This run uses the IHP SG13G2 PDK with a modified .lib file. The gates' delay, capacitance and power values were changed, so the results differ from those of the original IHP SG13G2. The other PDK files (.lef, .gds, wire RC) are unchanged.

`src/rtl/conv_ram_pkg.sv`:
```
// Shared types and default sizes for the two-requester RAM arbiter.
// Requester ids double as round-robin pointer values.
package conv_ram_pkg;

  typedef enum logic {
    REQ0 = 1'b0,
    REQ1 = 1'b1
  } req_id_t;

  localparam int DATA_WIDTH_DEF = 8;
  localparam int ADDR_WIDTH_DEF = 4;

endpackage

```
`src/rtl/conv_ram_arbiter_rr.sv`:
```
// rr_arbiter2: 2-way round-robin arbiter with a registered priority pointer.
// After a grant the pointer names the requester that lost (or did not ask).
module rr_arbiter2
  import conv_ram_pkg::*;
(
  input  logic       clk,
  input  logic       rst,
  input  logic [1:0] i_req,
  output logic [1:0] o_gnt
);

  req_id_t    r_ptr;
  logic [1:0] w_gnt;

  // Grants are held off while reset is active so nothing is launched into reset.
  always_comb begin
    w_gnt = 2'b00;
    if (!rst) begin
      if (i_req == 2'b11) begin
        w_gnt = (r_ptr == REQ1) ? 2'b10 : 2'b01;
      end else begin
        w_gnt = i_req;
      end
    end
  end

  always_ff @(posedge clk or posedge rst) begin
    if (rst) begin
      r_ptr <= REQ0;
    end else if (w_gnt[0]) begin
      r_ptr <= REQ1;
    end else if (w_gnt[1]) begin
      r_ptr <= REQ0;
    end
  end

  assign o_gnt = w_gnt;

endmodule

```
`src/rtl/conv_ram_arbiter.sv`:
```
// Two requesters sharing a simple dual-port RAM: independent round-robin
// arbitration for the write port and the read port, 1-cycle read return.
module conv_ram_arbiter
  import conv_ram_pkg::*;
#(
  parameter int DATA_WIDTH = DATA_WIDTH_DEF,
  parameter int ADDR_WIDTH = ADDR_WIDTH_DEF
) (
  input  logic                  clk,
  input  logic                  rst,
  input  logic                  req0_i,
  input  logic                  req1_i,
  input  logic                  we0_i,
  input  logic                  we1_i,
  input  logic [ADDR_WIDTH-1:0] addr0_i,
  input  logic [ADDR_WIDTH-1:0] addr1_i,
  input  logic [DATA_WIDTH-1:0] wdata0_i,
  input  logic [DATA_WIDTH-1:0] wdata1_i,
  output logic                  gnt0_o,
  output logic                  gnt1_o,
  output logic                  rvalid0_o,
  output logic                  rvalid1_o,
  output logic [DATA_WIDTH-1:0] rdata0_o,
  output logic [DATA_WIDTH-1:0] rdata1_o,
  output logic                  ram_write_en_o,
  output logic [ADDR_WIDTH-1:0] ram_write_addr_o,
  output logic [DATA_WIDTH-1:0] ram_write_data_o,
  output logic [ADDR_WIDTH-1:0] ram_read_addr_o,
  input  logic [DATA_WIDTH-1:0] ram_read_data_i
);

  logic [1:0] w_wr_req;
  logic [1:0] w_rd_req;
  logic [1:0] w_wr_gnt;
  logic [1:0] w_rd_gnt;
  logic       r_rd_valid;
  req_id_t    r_rd_id;

  assign w_wr_req = {req1_i & we1_i, req0_i & we0_i};
  assign w_rd_req = {req1_i & ~we1_i, req0_i & ~we0_i};

  rr_arbiter2 u_wr_arb (
    .clk   (clk),
    .rst   (rst),
    .i_req (w_wr_req),
    .o_gnt (w_wr_gnt)
  );

  rr_arbiter2 u_rd_arb (
    .clk   (clk),
    .rst   (rst),
    .i_req (w_rd_req),
    .o_gnt (w_rd_gnt)
  );

  assign gnt0_o = w_wr_gnt[0] | w_rd_gnt[0];
  assign gnt1_o = w_wr_gnt[1] | w_rd_gnt[1];

  always_comb begin
    ram_write_en_o   = 1'b0;
    ram_write_addr_o = '0;
    ram_write_data_o = '0;
    if (w_wr_gnt[0]) begin
      ram_write_en_o   = 1'b1;
      ram_write_addr_o = addr0_i;
      ram_write_data_o = wdata0_i;
    end else if (w_wr_gnt[1]) begin
      ram_write_en_o   = 1'b1;
      ram_write_addr_o = addr1_i;
      ram_write_data_o = wdata1_i;
    end
  end

  always_comb begin
    ram_read_addr_o = '0;
    if (w_rd_gnt[0]) begin
      ram_read_addr_o = addr0_i;
    end else if (w_rd_gnt[1]) begin
      ram_read_addr_o = addr1_i;
    end
  end

  // Tags the read in flight so the RAM's registered output is steered to its owner.
  always_ff @(posedge clk or posedge rst) begin
    if (rst) begin
      r_rd_valid <= 1'b0;
      r_rd_id    <= REQ0;
    end else begin
      r_rd_valid <= |w_rd_gnt;
      r_rd_id    <= w_rd_gnt[1] ? REQ1 : REQ0;
    end
  end

  assign rvalid0_o = r_rd_valid && (r_rd_id == REQ0);
  assign rvalid1_o = r_rd_valid && (r_rd_id == REQ1);
  assign rdata0_o  = rvalid0_o ? ram_read_data_i : '0;
  assign rdata1_o  = rvalid1_o ? ram_read_data_i : '0;

endmodule

```
`config.mk`:
```
export PLATFORM = ihp-sg13g2
export DESIGN_NAME = conv_ram_arbiter
export DESIGN_NICKNAME = d
export VERILOG_FILES = /design/src/rtl/conv_ram_pkg.sv /design/src/rtl/conv_ram_arbiter_rr.sv /design/src/rtl/conv_ram_arbiter.sv
export SDC_FILE = /design/constraint.sdc
export NUM_CORES = 1
export LEC_CHECK = 0
export BUFFER_PORTS_ARGS = -buffer_cell sg13g2_buf_2
export CAP_MARGIN = 5
export CELL_PAD_IN_SITES_DETAIL_PLACEMENT = 2
export CELL_PAD_IN_SITES_GLOBAL_PLACEMENT = 2
export CORE_MARGIN = 20
export CORE_UTILIZATION = 19
export DETAILED_ROUTE_END_ITERATION = 16
export LIB_FILES = /design/modified/sg13g2_stdcell_typ_1p20V_25C.lib
export PLACE_DENSITY = 0.84
export REMOVE_ABC_BUFFERS = 1
export SLEW_MARGIN = 10
export SYNTH_ARGS = -nofsm -noshare
export SYNTH_HDL_FRONTEND = slang
export SYNTH_SLANG_ARGS = --single-unit
```
`constraint.sdc`:
```
create_clock -name clk -period 0.95 [get_ports clk]
set_input_delay 0.095 -clock clk [delete_from_list [all_inputs] [get_ports clk]]
set_output_delay 0.095 -clock clk [all_outputs]
set_load 0.01 [all_outputs]
```
`ihp-sg13g2_excerpts/config.mk`:
```
# Excerpt of ihp-sg13g2/config.mk
# A value set with ?= is a default, which the design's own settings replace.
export DONT_USE_CELLS += \
sg13g2_lgcp_1 \
sg13g2_sighold \
sg13g2_slgcp_1 \
sg13g2_dfrbp_2
export MIN_ROUTING_LAYER    ?= Metal2
export MAX_ROUTING_LAYER    ?= Metal5
```
`ihp-sg13g2_excerpts/tech.lef`:
```
# Excerpt of ihp-sg13g2/lef/sg13g2_tech.lef
LAYER Metal2
  TYPE ROUTING ;
  DIRECTION VERTICAL ;
  PITCH 0.48 ;
  WIDTH 0.20 ;
END Metal2
LAYER Metal3
  TYPE ROUTING ;
  DIRECTION HORIZONTAL ;
  PITCH 0.42 ;
  WIDTH 0.20 ;
END Metal3
LAYER Metal4
  TYPE ROUTING ;
  DIRECTION VERTICAL ;
  PITCH 0.48 ;
  WIDTH 0.20 ;
END Metal4
LAYER Metal5
  TYPE ROUTING ;
  DIRECTION HORIZONTAL ;
  PITCH 0.42 ;
  WIDTH 0.20 ;
END Metal5
# Excerpt of ihp-sg13g2/lef/sg13g2_stdcell.lef
SITE CoreSite
  CLASS CORE ;
  SIZE 0.48 BY 3.78 ;
END CoreSite
```
`ihp-sg13g2_excerpts/setRC.tcl`:
```
# Excerpt of ihp-sg13g2/setRC.tcl
# kohm/um and pF/um, for estimates until the routed wires are extracted.
set_layer_rc -layer Metal2 -resistance 2.53519E-03 -capacitance 1.69121E-04
set_layer_rc -layer Metal3 -resistance 1.54329E-03 -capacitance 1.82832E-04
set_layer_rc -layer Metal4 -resistance 6.31424E-04 -capacitance 1.66454E-04
set_layer_rc -layer Metal5 -resistance 6.84051E-04 -capacitance 8.57431E-05
set_wire_rc -signal -resistance 2.07259E-03 -capacitance 1.73072E-04
set_wire_rc -clock -resistance 2.48603E-03 -capacitance 1.44812E-04
```
`ihp-sg13g2_excerpts/modified/cells.lib`:
```
/* modified .lib (not the original values) */
/* Excerpt of the modified library that the flow read. It holds, for a selection of cell families,
   the type with the most total area after synthesis of run 1. It also covers part of the worst
   setup path after synthesis of run 1. Some of that path's arcs have their delay table, with only
   the index points near the path's slews and loads. Of an arc's conditions, only those that set its
   delay on the path are kept. Further tables are examples, with their first few index points only.
   Other cells, attributes and tables are omitted. */
/* /design/modified/sg13g2_stdcell_typ_1p20V_25C.lib (modified) */
library (sg13g2_stdcell_typ_1p20V_25C) {
  delay_model : table_lookup;
  capacitive_load_unit (1,pf);
  leakage_power_unit : "1pW";
  time_unit : "1ns";
  voltage_unit : "1V";
  input_threshold_pct_fall : 50;
  input_threshold_pct_rise : 50;
  nom_voltage : 1.2;
  output_threshold_pct_fall : 50;
  output_threshold_pct_rise : 50;
  slew_lower_threshold_pct_fall : 20;
  slew_lower_threshold_pct_rise : 20;
  slew_upper_threshold_pct_fall : 80;
  slew_upper_threshold_pct_rise : 80;
  power_lut_template (POWER_7x7ds1) {
    variable_1 : input_transition_time;
    variable_2 : total_output_net_capacitance;
  }
  lu_table_template (TIMING_DELAY_7x7ds1) {
    variable_1 : input_net_transition;
    variable_2 : total_output_net_capacitance;
  }
  power_lut_template (passive_POWER_7x1ds1) {
    variable_1 : input_transition_time;
  }
  cell (sg13g2_a21o_1) {
    area : 12.7008;
    cell_leakage_power : 113.973;
    pin (X) {
      direction : "output";
      function : "((A1*A2)+B1)";
      timing () {
        related_pin : "A2";
        timing_sense : positive_unate;
        timing_type : combinational;
        when : "!B1";
        cell_rise (TIMING_DELAY_7x7ds1) {
          index_1 ("0.0186, 0.0966, 0.174");
          index_2 ("0.001, 0.0234");
          values ( \
            "0.0618244, 0.113353", \
            "0.086075, 0.137913", \
            "0.103785, 0.156422" \
          );
        }
      }
    }
    pin (A1) {
      direction : "input";
      capacitance : 0.00211971;
    }
    pin (A2) {
      direction : "input";
      capacitance : 0.00218973;
    }
    pin (B1) {
      direction : "input";
      capacitance : 0.00205267;
    }
  }
  cell (sg13g2_and2_1) {
    area : 9.072;
    cell_leakage_power : 67.4289;
    pin (X) {
      direction : "output";
      function : "(A*B)";
      timing () {
        related_pin : "A";
        timing_sense : positive_unate;
        timing_type : combinational;
        cell_rise (TIMING_DELAY_7x7ds1) {
          index_1 ("0.0186, 0.0966");
          index_2 ("0.001, 0.0234");
          values ( \
            "0.0669605, 0.136433", \
            "0.0994721, 0.169927" \
          );
        }
      }
      internal_power () {
        related_pin : "B";
        rise_power (POWER_7x7ds1) {
          index_1 ("0.0186, 0.0966, 0.174");
          index_2 ("0.001, 0.0234");
          values ( \
            "0.00977392, 0.0102773", \
            "0.00946556, 0.0099162", \
            "0.00940939, 0.00978503" \
          );
        }
      }
    }
    pin (A) {
      direction : "input";
      capacitance : 0.00223745;
    }
    pin (B) {
      direction : "input";
      capacitance : 0.00223179;
    }
  }
  cell (sg13g2_buf_16) {
    area : 45.36;
    cell_leakage_power : 858.942;
    pin (X) {
      direction : "output";
      function : "A";
      timing () {
        related_pin : "A";
        timing_sense : positive_unate;
        timing_type : combinational;
        cell_rise (TIMING_DELAY_7x7ds1) {
          index_1 ("0.0186, 0.0966");
          index_2 ("0.001, 0.3744, 0.624");
          values ( \
            "0.0402981, 0.0935582, 0.125282", \
            "0.0673992, 0.121519, 0.153176" \
          );
        }
      }
    }
    pin (A) {
      direction : "input";
      capacitance : 0.0117644;
    }
  }
  cell (sg13g2_dfrbpq_1) {
    area : 48.9888;
    cell_leakage_power : 479.885;
    pin (Q) {
      direction : "output";
      function : "IQ";
      timing () {
        related_pin : "CLK";
        timing_sense : non_unate;
        timing_type : rising_edge;
        cell_rise (TIMING_DELAY_7x7ds1) {
          index_1 ("0.0186, 0.0966");
          index_2 ("0.001, 0.0234");
          values ( \
            "0.112545, 0.15952", \
            "0.139596, 0.186985" \
          );
        }
      }
    }
    pin (CLK) {
      direction : "input";
      capacitance : 0.00265889;
      internal_power () {
        rise_power (passive_POWER_7x1ds1) {
          index_1 ("0.0186, 0.0966, 0.174");
          values ( \
            "0.00938978, 0.00906142, 0.00908386" \
          );
        }
      }
    }
    pin (D) {
      direction : "input";
      capacitance : 0.00136284;
    }
    pin (RESET_B) {
      direction : "input";
      capacitance : 0.00488319;
    }
    ff (IQ,IQN) {
      clear : "RESET_B'";
      clocked_on : "CLK";
      next_state : "D";
    }
  }
  cell (sg13g2_inv_1) {
    area : 5.4432;
    cell_leakage_power : 28.3514;
    pin (Y) {
      direction : "output";
      function : "!(A)";
      timing () {
        related_pin : "A";
        timing_sense : negative_unate;
        timing_type : combinational;
        cell_rise (TIMING_DELAY_7x7ds1) {
          index_1 ("0.0186, 0.0966");
          index_2 ("0.001, 0.0234");
          values ( \
            "0.0150122, 0.0619747", \
            "0.0290784, 0.0929867" \
          );
        }
      }
    }
    pin (A) {
      direction : "input";
      capacitance : 0.00194987;
    }
  }
  cell (sg13g2_nand2_1) {
    area : 7.2576;
    cell_leakage_power : 47.9349;
    pin (Y) {
      direction : "output";
      function : "!(A*B)";
    }
    pin (A) {
      direction : "input";
      capacitance : 0.00227988;
    }
    pin (B) {
      direction : "input";
      capacitance : 0.00235271;
    }
  }
  cell (sg13g2_nand3b_1) {
    area : 12.7008;
    pin (Y) {
      direction : "output";
      function : "!(!A_N*B*C)";
      timing () {
        related_pin : "A_N";
        timing_sense : positive_unate;
        timing_type : combinational;
        cell_rise (TIMING_DELAY_7x7ds1) {
          index_1 ("0.0186, 0.0966, 0.174");
          index_2 ("0.001, 0.0234");
          values ( \
            "0.0461226, 0.10038", \
            "0.0742115, 0.129", \
            "0.0920497, 0.14721" \
          );
        }
      }
    }
    pin (A_N) {
      direction : "input";
      capacitance : 0.00175582;
    }
    pin (B) {
      direction : "input";
      capacitance : 0.00234874;
    }
    pin (C) {
      direction : "input";
      capacitance : 0.00236197;
    }
  }
  cell (sg13g2_nor2b_2) {
    area : 12.7008;
    pin (Y) {
      direction : "output";
      function : "!(A+!B_N)";
      timing () {
        related_pin : "B_N";
        timing_sense : positive_unate;
        timing_type : combinational;
        cell_rise (TIMING_DELAY_7x7ds1) {
          index_1 ("0.0186, 0.0966");
          index_2 ("0.001, 0.0468");
          values ( \
            "0.0871986, 0.23752", \
            "0.129408, 0.279861" \
          );
        }
      }
    }
    pin (A) {
      direction : "input";
      capacitance : 0.00561493;
    }
    pin (B_N) {
      direction : "input";
      capacitance : 0.00265367;
    }
  }
  cell (sg13g2_nor3_1) {
    area : 9.072;
    cell_leakage_power : 70.3622;
    pin (Y) {
      direction : "output";
      function : "!(A+B+C)";
    }
    pin (A) {
      direction : "input";
      capacitance : 0.00298087;
    }
    pin (B) {
      direction : "input";
      capacitance : 0.00299204;
    }
    pin (C) {
      direction : "input";
      capacitance : 0.00286977;
    }
  }
  cell (sg13g2_o21ai_1) {
    area : 9.072;
    cell_leakage_power : 86.1152;
    pin (Y) {
      direction : "output";
      function : "!((A1+A2)*B1)";
      timing () {
        related_pin : "A1";
        timing_sense : negative_unate;
        timing_type : combinational;
        cell_rise (TIMING_DELAY_7x7ds1) {
          index_1 ("0.0186, 0.0966");
          index_2 ("0.001, 0.0234, 0.039");
          values ( \
            "0.0407733, 0.136412, 0.2019", \
            "0.0581625, 0.15618, 0.22184" \
          );
        }
      }
      internal_power () {
        related_pin : "B1";
        rise_power (POWER_7x7ds1) {
          index_1 ("0.0186, 0.0966, 0.174");
          index_2 ("0.001, 0.0234");
          values ( \
            "0.00176066, 0.00229458", \
            "0.00160122, 0.0020492", \
            "0.00175537, 0.00189881" \
          );
        }
      }
    }
    pin (A1) {
      direction : "input";
      capacitance : 0.00232637;
    }
    pin (A2) {
      direction : "input";
      capacitance : 0.00230501;
    }
    pin (B1) {
      direction : "input";
      capacitance : 0.00221464;
    }
  }
}
```
(results with the modified .lib)
* Word level (Yosys, flattened, before mapping)
Cells that the tools add are included.
** Cells by class
- Equality and inequality tests :: 2
- Muxes and demuxes :: 21
- Bitwise gates (word level) :: 9
- Reductions and logical operators :: 5
** Operators with widths (number)
- 8-bit two-way mux :: 4
- 4-bit two-way mux :: 4
- 2-bit two-way mux :: 6
- 1-bit two-way mux :: 7
- 1-bit AND :: 4
- 2-bit == test, second input constant :: 2
- 2-bit nonzero test :: 2
- 1-bit NOT :: 3
- 1-bit logical AND :: 2
- 1-bit OR :: 2
- 2-bit OR reduction :: 1
** Storage, ports and cells
- Flip-flop bits (word level) :: 4
- Bits of input ports :: 38
- Output and inout port bits :: 37
- Word-level logic and storage cells :: 41

* Longest topological paths before layout
Gate-level depths: netlist of run 1.
- Word-level depth :: 7
- Mapped depth :: 5
- Mapped depth without buffers :: 3

* Modules after synthesis
A second synthesis of run 1 with hierarchy kept.
** Unflattened totals
- Cell total of the unflattened synthesis :: 100
- Area total of the unflattened synthesis :: 992.5 µm²
** Modules (own cells, without submodules)
- conv_ram_arbiter :: instances 1, cells an instance 82, area an instance 738.5 µm², seq. area each 98.0 µm²
- rr_arbiter2 :: instances 2, cells an instance 9, area an instance 127.0 µm², seq. area each 49.0 µm²

* Least setup slack after synthesis of run 1
OpenSTA, ideal clock, no wires.
- Path type :: flip-flop to output port
- Start point :: register u_wr_arb.r_ptr
- End point :: output port ram_write_data_o[0]
- Arrival :: 0.463 ns
- Path slack :: 0.392 ns
- Cell stages (with the launch flop) :: 4
- Path through :: dfrbpq_1 > nand3b_1 > nor2b_2 > a21o_1
** On the way
- Cells in the longest elaborated chain, start to end :: 5
** Ends and longest elaborated chain
- start, declared :: line conv_ram_arbiter_rr.sv:12 : req_id_t r_ptr;
- start signal, assigned :: line conv_ram_arbiter_rr.sv:29 : r_ptr <= REQ0;
- start signal, assigned :: line conv_ram_arbiter_rr.sv:31 : r_ptr <= REQ1;
- start signal, assigned :: line conv_ram_arbiter_rr.sv:33 : r_ptr <= REQ0;
- 2-bit two-way mux * :: line conv_ram_arbiter_rr.sv:20 : w_gnt = (r_ptr == REQ1) ? 2'b10 : 2'b01;
- 2-bit two-way mux * :: line conv_ram_arbiter_rr.sv:19 : if (i_req == 2'b11) begin
- 2-bit two-way mux * :: line conv_ram_arbiter_rr.sv:18 : if (!rst) begin
- 8-bit two-way mux :: line conv_ram_arbiter.sv:67 : end else if (w_wr_gnt[1]) begin
- 8-bit two-way mux * :: line conv_ram_arbiter.sv:63 : if (w_wr_gnt[0]) begin
- end, declared :: line conv_ram_arbiter.sv:27 : output logic [DATA_WIDTH-1:0] ram_write_data_o,
Mark *: on every way between the ends. The rest lies on a longest branch, timed or not.

* Worst setup path in the final report of run 1
- Start point :: register u_wr_arb.r_ptr
- End point :: output port ram_write_data_o[3]
The elaborated chain is that of the path after synthesis.

* Cells and area after synthesis of run 1, for the excerpt's cell types
** Cells by type
- dfrbpq_1 :: number 4, total area 196.0 µm²
- and2_1 :: number 17, total area 154.2 µm²
- o21ai_1 :: number 14, total area 127.0 µm²
- a21o_1 :: number 8, total area 101.6 µm²
- nor3_1 :: number 8, total area 72.6 µm²
- nand2_1 :: number 8, total area 58.1 µm²
- nand3b_1 :: number 4, total area 50.8 µm²
- inv_1 :: number 9, total area 49.0 µm²
- buf_16 :: number 1, total area 45.4 µm²
- nor2b_2 :: number 2, total area 25.4 µm²
- other types (10) :: number 29, total area 281.2 µm²
- all cells :: number 104, total area 1161.2 µm²

* Slew, load and delay along the worst setup path after synthesis of run 1
OpenSTA, ideal clock, no wires.
** Launch
- Path type :: flip-flop to output port
- Launch clock arrival :: 0.0000 ns
** Arc by arc
- dfrbpq_1 :: pins CLK->Q, edge in and out rise->rise, input slew 0.0000 ns, load capacitance 0.0110 pF, arc delay 0.1270 ns
- nand3b_1 :: pins A_N->Y, edge in and out rise->rise, input slew 0.0400 ns, load capacitance 0.0077 pF, arc delay 0.0700 ns
- nor2b_2 :: pins B_N->Y, edge in and out rise->rise, input slew 0.0428 ns, load capacitance 0.0178 pF, arc delay 0.1554 ns
- a21o_1 :: pins A2->X, edge in and out rise->rise, input slew 0.1106 ns, load capacitance 0.0100 pF, arc delay 0.1102 ns
** End of the path
- Arrival :: 0.4627 ns
- Required time :: 0.8550 ns
- Path slack :: 0.3923 ns

(results with the modified .lib)
==> reports/metrics.cfg, run 1 <==
[floorplan]
dieHeight_um = 118
die_area_um2 = 14000
io_pins = 75
taps = 0
start_util_pct = 20.8
die_w_um = 118
coreArea_um2 = 5580
num_rows = 19

[cts]
cts-htree-levels = 1
cts_setup_buffers = 0
cts_buffers = 3
cts_root_buf = buf_4
path_clk_slew_ns = 0.02
cts_resized = 0
ctsHoldBuffers = 0
cts.sinks = 4
worst_skew_pair.late_latency_ns = 0.11
cts_tree = done
cts_buffer_depth = 2

[worst_hold_path]
min-delay-start = we0_i
hold_class = input pin to flop
min_to = u_wr_arb.r_ptr$_DFFE_PP0P_
min_path_cells = 3

[setup_path]
crit_path_cell_trace = nand3b_1, nor2b_2, a21o_1, buf_2
slowest_stage = nor2b_2
r2r-end = u_rd_arb.r_ptr$_DFFE_PP0P_
crit_required_ns = 0.85
startpoint_type = flop
crit_type = flop to output pin
reg2reg_slack_ns = 0.45
regToRegStartpoint = u_rd_arb.r_ptr$_DFFE_PP0P_
max_stage_delay_ns = 0.20
path_max_fanout = 8
cp_data_arrival_time_ns = 0.71
cp-end-kind = output pin
reg2reg_depth = 3

[routing]
metal4_length_um = 92
ant_nets = 0
drc = 0
wl_um = 5430
vias = 967
routedWlPerCell_um = 30.0
drtIter0Drc = 49
metal3_length_um = 2130
wl_metal2_um = 3200
dr.pass1.iters = 4
avgViaCountPerCell = 5.34

[synthesis]
synth_compound_area_share_pct = 21.3
ys_ff_latch = 4
synthSimpleGateAreaFrac_pct = 49.1
synth.area.mux_share_pct = 0
ys_seq_area_share_pct = 16.9
synth-xor-area-share_pct = 0
yosysWarnings = 1
netlist_instances = 104
syn_area_um2 = 1160
synth_cell_types = 20
avgSynthCellArea_um2 = 11.2
synth_comb_area_leader = simple AND/OR/NAND/NOR gates

[timing]
setup_violations = 0
max_freq_mhz = 1240
final.setup_skew_ns = 0.000850
hold_viol_final = 0
rsz0062_at_grt = no
hold_slack_ns = 0.155
fin_crit_sh_pct = 84.8
worstMarginPinSlew_ns = 0.189
drv_fanout = 0
slew_violations = 0
relSlewSlack_pct = 92.5
finalCriticalPeriod_ns = 0.806
tns_ns = 0
setup_slack_ns = 0.144

[final_layout]
fin_util_pct = 32.6
nNetsFinal = 221
drive_gt1_share_pct = 43.6
area_growth_pct = 56.7
antenna-diode-count = 0

[grt]
gr-usage-metal2_pct = 14.7
grtUsagemetal3_pct = 7.42
grt_pass1_vias = 1072
grt.overflow.total = 0
antenna_found_initial = 0
gr-usage-all-layers_pct = 5.29
grt_pass1_wl_um = 8160
grt_max_degree = 9
busiest_layer = Metal2
grt_util_metal4_pct = 0

[power]
power_mw = 0.589
leakage_nw = 146
ir_worst_vdd_v = 0.00414
powerDensity_nw_per_um2 = 323

[place]
place.gp.congestion = 0.594
io_buffers = 74
place_hpwl_um = 4900
place_ws_ns = 0.167

[status]
status = finished clean

[job]
maxCapViolCount = 0

per-stage QoR:
| step | cell area [µm²] | cells |
|---|---|---|
| floorplan | 1060 | 98 |
| global placement | 1780 | 178 |
| detailed placement | 1780 | 178 |
| CTS | 1820 | 181 |
| global route | 1820 | 181 |
| finish | 1820 | 181 |
cell usage after synthesis, drive strengths merged:
library cell,number,area share [%]
inv,9,4.2
buf,6,8.6
nand2,8,5.0
nor3,8,6.3
and3,1,1.1
nand3b,4,4.4
a21o,8,8.8
dfrbpq,4,17
nand2b,5,3.9
a21oi,2,1.6
and2,17,13
nor2b,8,6.9
o21ai,14,11
nand4,4,3.8
nand3,5,3.9
nor2,1,0.63
worst max-delay path, delay by kind of cell (launching register included):
family                 cells  cell delay (ns)
AOI/OAI and AO/OA          1             0.10
buffers and inverters      1             0.06
DFF                        1             0.15
and+or+nand+nor            2             0.29
cells by family (layout without fill, tap and decap cells):
family          Yosys count  after routing
simple gates             61             61
compound gates           24             24
buf+inv                  15             92
flops                     4              4
power by group:
group	switching (mW)	total [mW]	internal [mW]
registers	0.0108	0.227	0.216
logic	0.111	0.224	0.113
clock network	0.0425	0.138	0.0951
how the worst max path moves through the flow:
| stage | startpoint | endpoint | slack [ns] | cells after the start |
|---|---|---|---|---|
| final | u_wr_arb.r_ptr$_DFFE_PP0P_ | ram_write_data_o[3] | 0.14 | 4 |
| after global routing | u_wr_arb.r_ptr$_DFFE_PP0P_ | ram_write_data_o[7] | 0.08 | 4 |
| after CTS | u_wr_arb.r_ptr$_DFFE_PP0P_ | ram_write_data_o[3] | 0.13 | 4 |
| after detailed placement | rst | ram_write_data_o[5] | 0.17 | 6 |
| after global placement | rst | ram_write_data_o[1] | 0.21 | 6 |
| after floorplan | rst | ram_write_data_o[0] | 0.34 | 3 |
placed cells by master, fill, tap and decap left out, types with 6 or more instances in the layout:
master,synthesis,final
nor3_1,8,8
o21ai_1,14,14
nand2_1,8,8
and2_1,17,17
buf_1,3,6
buf_2,1,74
a21o_1,8,8
nor2b_1,6,6
inv_1,9,9
cell type report:
cell class | count | area, µm²
clock buffers | 3 | 43.5
flip-flops and latches | 4 | 196
inverters | 9 | 49.0
multi-input cells | 85 | 816
repair buffers | 80 | 715
fillers | 442 | 3760
layer usage:
metal   share of wire [%]  vias to the layer above
Metal1                  -                      508
Metal4                1.7                        0
Metal2                 59                      442
Metal5                  0                        -
Metal3                 39                       17
state kept, by name, indices dropped and copies added (netlist names):
name and cells:
r_rd_valid 1, u_wr_arb.r_ptr 1, r_rd_id 1, u_rd_arb.r_ptr 1
Note: power is estimated with default switching activity, not from simulation.
==> inputs of run 2 (changes only) <==
--- a/config.mk
+++ b/config.mk
@@ -5,15 +5,17 @@
 export SDC_FILE = /design/constraint.sdc
 export NUM_CORES = 1
 export LEC_CHECK = 0
+export ABC_AREA = 1
 export BUFFER_PORTS_ARGS = -buffer_cell sg13g2_buf_2
 export CAP_MARGIN = 5
 export CELL_PAD_IN_SITES_DETAIL_PLACEMENT = 2
 export CELL_PAD_IN_SITES_GLOBAL_PLACEMENT = 2
+export CORE_ASPECT_RATIO = 1.75
 export CORE_MARGIN = 20
-export CORE_UTILIZATION = 19
+export CORE_UTILIZATION = 15
 export DETAILED_ROUTE_END_ITERATION = 16
 export LIB_FILES = /design/modified/sg13g2_stdcell_typ_1p20V_25C.lib
-export PLACE_DENSITY = 0.84
+export PLACE_DENSITY = 0.78
 export REMOVE_ABC_BUFFERS = 1
 export SLEW_MARGIN = 10
 export SYNTH_ARGS = -nofsm -noshare
==> constraint.sdc (replaced) <==
create_clock -name clk -period 0.8 [get_ports clk]
set_input_delay 0.08 -clock clk [delete_from_list [all_inputs] [get_ports clk]]
set_output_delay 0.08 -clock clk [all_outputs]
set_load 0.01 [all_outputs]
(results with the modified .lib)
==> reports/metrics.cfg, run 2 <==
[timing]
setup_slack_ns = 0.131
drv_fanout = 0
finalCriticalPeriod_ns = 0.669
max_freq_mhz = 1500
fin_crit_sh_pct = 83.6
relSlewSlack_pct = 94.6
worstMarginPinSlew_ns = 0.135
rsz0062_at_grt = no
final.setup_skew_ns = 0.00128
setup_violations = 0
hold_viol_final = 0
slew_violations = 0
tns_ns = 0

[grt]
grt_max_degree = 9
antenna_found_initial = 0
grt_pass1_vias = 990
grt_pass1_wl_um = 7290
grt.overflow.total = 0
gr-usage-all-layers_pct = 4.51

[synthesis]
synth_comb_area_leader = simple AND/OR/NAND/NOR gates
ys_ff_latch = 4
synth_common_cells = inv_1, nand3_1, nand2_1
synth.area.mux_share_pct = 0
avgSynthCellArea_um2 = 9.06
yosysTopAreaCellShare_pct = 21.1
synth_compound_area_share_pct = 16.7
synth-xor-area-share_pct = 0
yosysWarnings = 1
synth_cell_types = 10
ys.flop_type = dfrbpq_1
synth_area_leaders = nand3_1, inv_1, dfrbpq_1, o21ai_1, nand2_1
netlist_instances = 114
synth.largest_area_cell = nand3_1
yosysMostFrequentCell = inv_1
synthSimpleGateAreaFrac_pct = 38.8
ys_seq_area_share_pct = 19.0
syn_area_um2 = 1030

[routing]
routedWlPerCell_um = 25.8
top_layer_used = Metal4
drc = 0
wl_metal2_um = 2600
wl_um = 5080
vias = 919
drtIter0Drc = 56
ant_nets = 0
dr.pass1.iters = 4
metal4_length_um = 1
avgViaCountPerCell = 4.66
metal3_length_um = 2480

[status]
status = finished clean

[cts]
worst_skew_pair.late_latency_ns = 0.10
path_clk_slew_ns = 0.02
cts_buffers = 3
cts-htree-levels = 1
cts_buffer_depth = 2
cts_tree = done
ctsHoldBuffers = 0
cts.sinks = 4
cts_root_buf = buf_4

[final_layout]
fill_cells = 554
final_cell_area_um2 = 1780
layout.cells.most_common_list = buf_2, inv_1, nand3_1, nand2_1, o21ai_1
fin_util_pct = 27.0
antenna-diode-count = 0
multi_input_area_um2 = 573
seq_area_um2 = 196
nNetsFinal = 237
drive_gt1_share_pct = 41.1
area_growth_pct = 72.8
final_common_cell = buf_2
fin_cells = 197

[setup_path]
startpoint = u_wr_arb.r_ptr$_DFFE_PP0P_
regToRegStartpoint = u_rd_arb.r_ptr$_DFFE_PP0P_
crit_path_cell_trace = inv_1, nand3_1, buf_2, nand3_1, o21ai_1, buf_2
crit_required_ns = 0.72
slowest_stage = dfrbpq_1
cp.depth = 6
critical_path.top_delay_family = buffers and inverters
crit_type = flop to output pin
critPathBufInv = 3
cp-end-kind = output pin
max_stage_delay_ns = 0.12
path_max_fanout = 8
reg2reg_depth = 4
startpoint_type = flop
cp_data_arrival_time_ns = 0.59

[power]
powerDensity_nw_per_um2 = 366
ir_worst_vdd_v = 0.00272
leakage_nw = 181

[floorplan]
taps = 0
die_w_um = 103
die_area_um2 = 15400
coreArea_um2 = 6600
dieHeight_um = 150
num_rows = 28
start_util_pct = 15.6
io_pins = 75

[worst_hold_path]
hold_class = input pin to asynchronous set/reset pin

[place]
place.gp.congestion = 0.590
dp.cells = 191
dpl_cell_area_um2 = 1720
io_buffers = 74
place_hpwl_um = 4600
place_ws_ns = 0.156

[job]
maxCapViolCount = 0

run 2: repair_timing:
| item | 4_1_cts | 5_1_grt |
|---|---|---|
| setup endpoints to repair | 0 | 3 |
| endpoints found under the hold margin | 0 | 0 |
| setup buffers | 0 | 3 |
| gates resized for setup | 0 | 0 |
run 2: per-stage QoR:
stage | hold slack, ns | total power, mW
detailed placement | 0.210 | 0.496
global placement | 0.206 | 0.491
finish | 0.122 | 0.652
global route | 0.121 | 0.699
CTS | 0.120 | 0.658
floorplan | 0.169 | 0.354
run 2: final timing paths:
check | endpoint | slack (ns)
setup / recovery | ram_write_data_o[7] | 0.13
hold / removal | u_wr_arb.r_ptr$_DFFE_PP0P_ | 0.12
hold reg to reg | u_rd_arb.r_ptr$_DFFE_PP0P_ | 0.22
max in group asynchronous | u_rd_arb.r_ptr$_DFFE_PP0P_ | 0.66
setup reg to reg | r_rd_valid$_DFF_PP0_ | 0.29
min in group clk | u_wr_arb.r_ptr$_DFFE_PP0P_ | 0.21
run 2: cell families (layout without fill, tap and decap cells):
logic type,count (synthesis),count (layout)
compound gates,19,19
flops,4,4
simple gates,48,48
buf+inv,43,126
run 2: routing by layer:
layer	up-vias	global-route usage (%)
Metal5	-	0
Metal4	0	0
Metal3	2	7.12
Metal1	516	-
Metal2	401	11.6
run 2: cell type report:
type	count	share of cell area [%]
sequential	4	11.0
inverter	40	12.9
clock buffer	3	2.44
multi-input combinational	67	32.1
timing repair buffer	83	41.5
run 2: where the power goes:
part | switching [mW] | internal, mW
combinational | 0.125 | 0.112
clock | 0.0445 | 0.113
sequential | 0.00564 | 0.253
total | 0.175 | 0.477
==> inputs of run 3 (changes only) <==
--- a/config.mk
+++ b/config.mk
@@ -5,17 +5,16 @@
 export SDC_FILE = /design/constraint.sdc
 export NUM_CORES = 1
 export LEC_CHECK = 0
-export ABC_AREA = 1
+export ABC_AREA = 0
 export BUFFER_PORTS_ARGS = -buffer_cell sg13g2_buf_2
 export CAP_MARGIN = 5
 export CELL_PAD_IN_SITES_DETAIL_PLACEMENT = 2
 export CELL_PAD_IN_SITES_GLOBAL_PLACEMENT = 2
-export CORE_ASPECT_RATIO = 1.75
 export CORE_MARGIN = 20
-export CORE_UTILIZATION = 15
+export CORE_UTILIZATION = 18
 export DETAILED_ROUTE_END_ITERATION = 16
 export LIB_FILES = /design/modified/sg13g2_stdcell_typ_1p20V_25C.lib
-export PLACE_DENSITY = 0.78
+export PLACE_DENSITY = 0.81
 export REMOVE_ABC_BUFFERS = 1
 export SLEW_MARGIN = 10
 export SYNTH_ARGS = -nofsm -noshare
(results with the modified .lib)
==> reports/metrics.cfg, run 3 (synthesis gave the netlist of run 1 again) <==
[final_layout]
drive_gt1_share_pct = 44.6
area_growth_pct = 59.4
antenna-diode-count = 0
final_common_cell = buf_2
seq_area_um2 = 198
multi_input_area_um2 = 816
fin_cells = 184
nNetsFinal = 224
layout.cells.most_common_list = buf_2, and2_1, o21ai_1, inv_1
fill_cells = 482

[grt]
busiest_layer = Metal2
grt_pass1_wl_um = 7570
grt_max_degree = 9
antenna_found_initial = 0
grt_pass1_vias = 1028
grt_util_metal4_pct = 0
grtUsagemetal3_pct = 8.31
gr-usage-metal2_pct = 11.7
gr-usage-all-layers_pct = 4.90
grt.overflow.total = 0

[timing]
fin_crit_sh_pct = 97.1
drv_fanout = 0
tns_ns = 0
final.setup_skew_ns = 0.000856
setup_violations = 0
hold_slack_ns = 0.124
max_freq_mhz = 1290
hold_viol_final = 0
slew_violations = 0
finalCriticalPeriod_ns = 0.777
relSlewSlack_pct = 93.1
worstMarginPinSlew_ns = 0.173

[worst_hold_path]
hold_class = input pin to flop
min_path_cells = 3
min-delay-start = we0_i

[setup_path]
crit_required_ns = 0.72
cp-end-kind = output pin
crit_type = flop to output pin
reg2reg_depth = 3
regToRegStartpoint = u_rd_arb.r_ptr$_DFFE_PP0P_
path_max_fanout = 8
startpoint_type = flop
startpoint = u_wr_arb.r_ptr$_DFFE_PP0P_
cp_data_arrival_time_ns = 0.70

[cts]
cts_buffer_depth = 2
path_clk_slew_ns = 0.02
cts_tree = done
ctsHoldBuffers = 0
worst_skew_pair.late_latency_ns = 0.11
cts.sinks = 4
cts-htree-levels = 1
cts_buffers = 3
cts_root_buf = buf_4

[floorplan]
die_area_um2 = 14500
dieHeight_um = 120
coreArea_um2 = 6060
num_rows = 20
die_w_um = 120
taps = 0
start_util_pct = 19.2
io_pins = 75

[routing]
vias = 965
metal3_length_um = 2630
drc = 0
ant_nets = 0
metal4_length_um = 35
avgViaCountPerCell = 5.24
wl_um = 5350
drtIter0Drc = 38
wl_metal2_um = 2690
dr.pass1.iters = 4
routedWlPerCell_um = 29.1

[place]
dp.cells = 179
io_buffers = 74
place_hpwl_um = 4820
place.gp.congestion = 0.603

[power]
powerDensity_nw_per_um2 = 381
leakage_nw = 162
ir_worst_vdd_v = 0.00200

[job]
maxCapViolCount = 0

[status]
status = finished clean

## run 3: cell count changes in the layout (fill, tap and decap cells not counted), moves of 6 or more
cell,delta
a21o_1,+8
and2_1,+17
inv_1,-30
nand2_1,-14
nand3_1,-19
nor2b_1,+6
nor3_1,+8
## run 3: per-stage QoR
| step | worst slack [ns] | area, µm² | total power, mW | util, % |
|---|---|---|---|---|
| 2_1_floorplan | 0.218 | 1060 | 0.391 | - |
| 3_3_place_gp | 0.130 | 1780 | 0.532 | 29.4 |
| 3_5_place_dp | 0.101 | 1780 | 0.541 | 29.4 |
| 4_1_cts | 0.00989 | 1840 | 0.705 | 30.3 |
| 5_1_grt | -0.0228 | 1850 | 0.756 | 30.5 |
| 6_report | 0.0230 | 1850 | 0.705 | 30.5 |
## run 3: final cells by class
type                            count  share of cell area (%)
Multi-Input combinational cell     85                    44.1
Clock buffer                        3                    2.35
Sequential cell                     4                    10.7
Timing Repair Buffer               83                    40.2
Inverter                            9                    2.65
## run 3: path summary, 6_finish.rpt
check / slack, ns / endpoint
worst max-delay path: 0.02 / ram_write_data_o[6]
worst min-delay path: 0.12 / u_wr_arb.r_ptr$_DFFE_PP0P_
worst max register to register: 0.31 / u_rd_arb.r_ptr$_DFFE_PP0P_
worst min register to register: 0.20 / u_wr_arb.r_ptr$_DFFE_PP0P_
max in group asynchronous: 0.40 / r_rd_valid$_DFF_PP0_
min in group asynchronous: 0.38 / u_wr_arb.r_ptr$_DFFE_PP0P_
## run 3: what timing repair did
action,in CTS,in global routing
setup buffers,1,2
setup endpoints to repair,1,8
gates resized for setup,0,3
## run 3: worst max-delay path, stage by stage, from the launching register on
cell      delay (ns)
dfrbpq_2        0.14
nand3b_1        0.12
nor2b_2         0.13
buf_4           0.06
a21o_1          0.08
buf_2           0.06
## run 3: where the power goes
group | switching, mW | internal (mW) | total, mW
Clock | 0.0467 | 0.113 | 0.160
Combinational | 0.133 | 0.139 | 0.272
Sequential | 0.0140 | 0.259 | 0.273
Total | 0.194 | 0.511 | 0.705
## run 3: per-layer routing
layer / part of all wire, % / vias to the layer above
Metal5: 0 / -
Metal4: 0.65 / 0
Metal3: 49 / 8
Metal2: 50 / 446
Metal1: - / 511
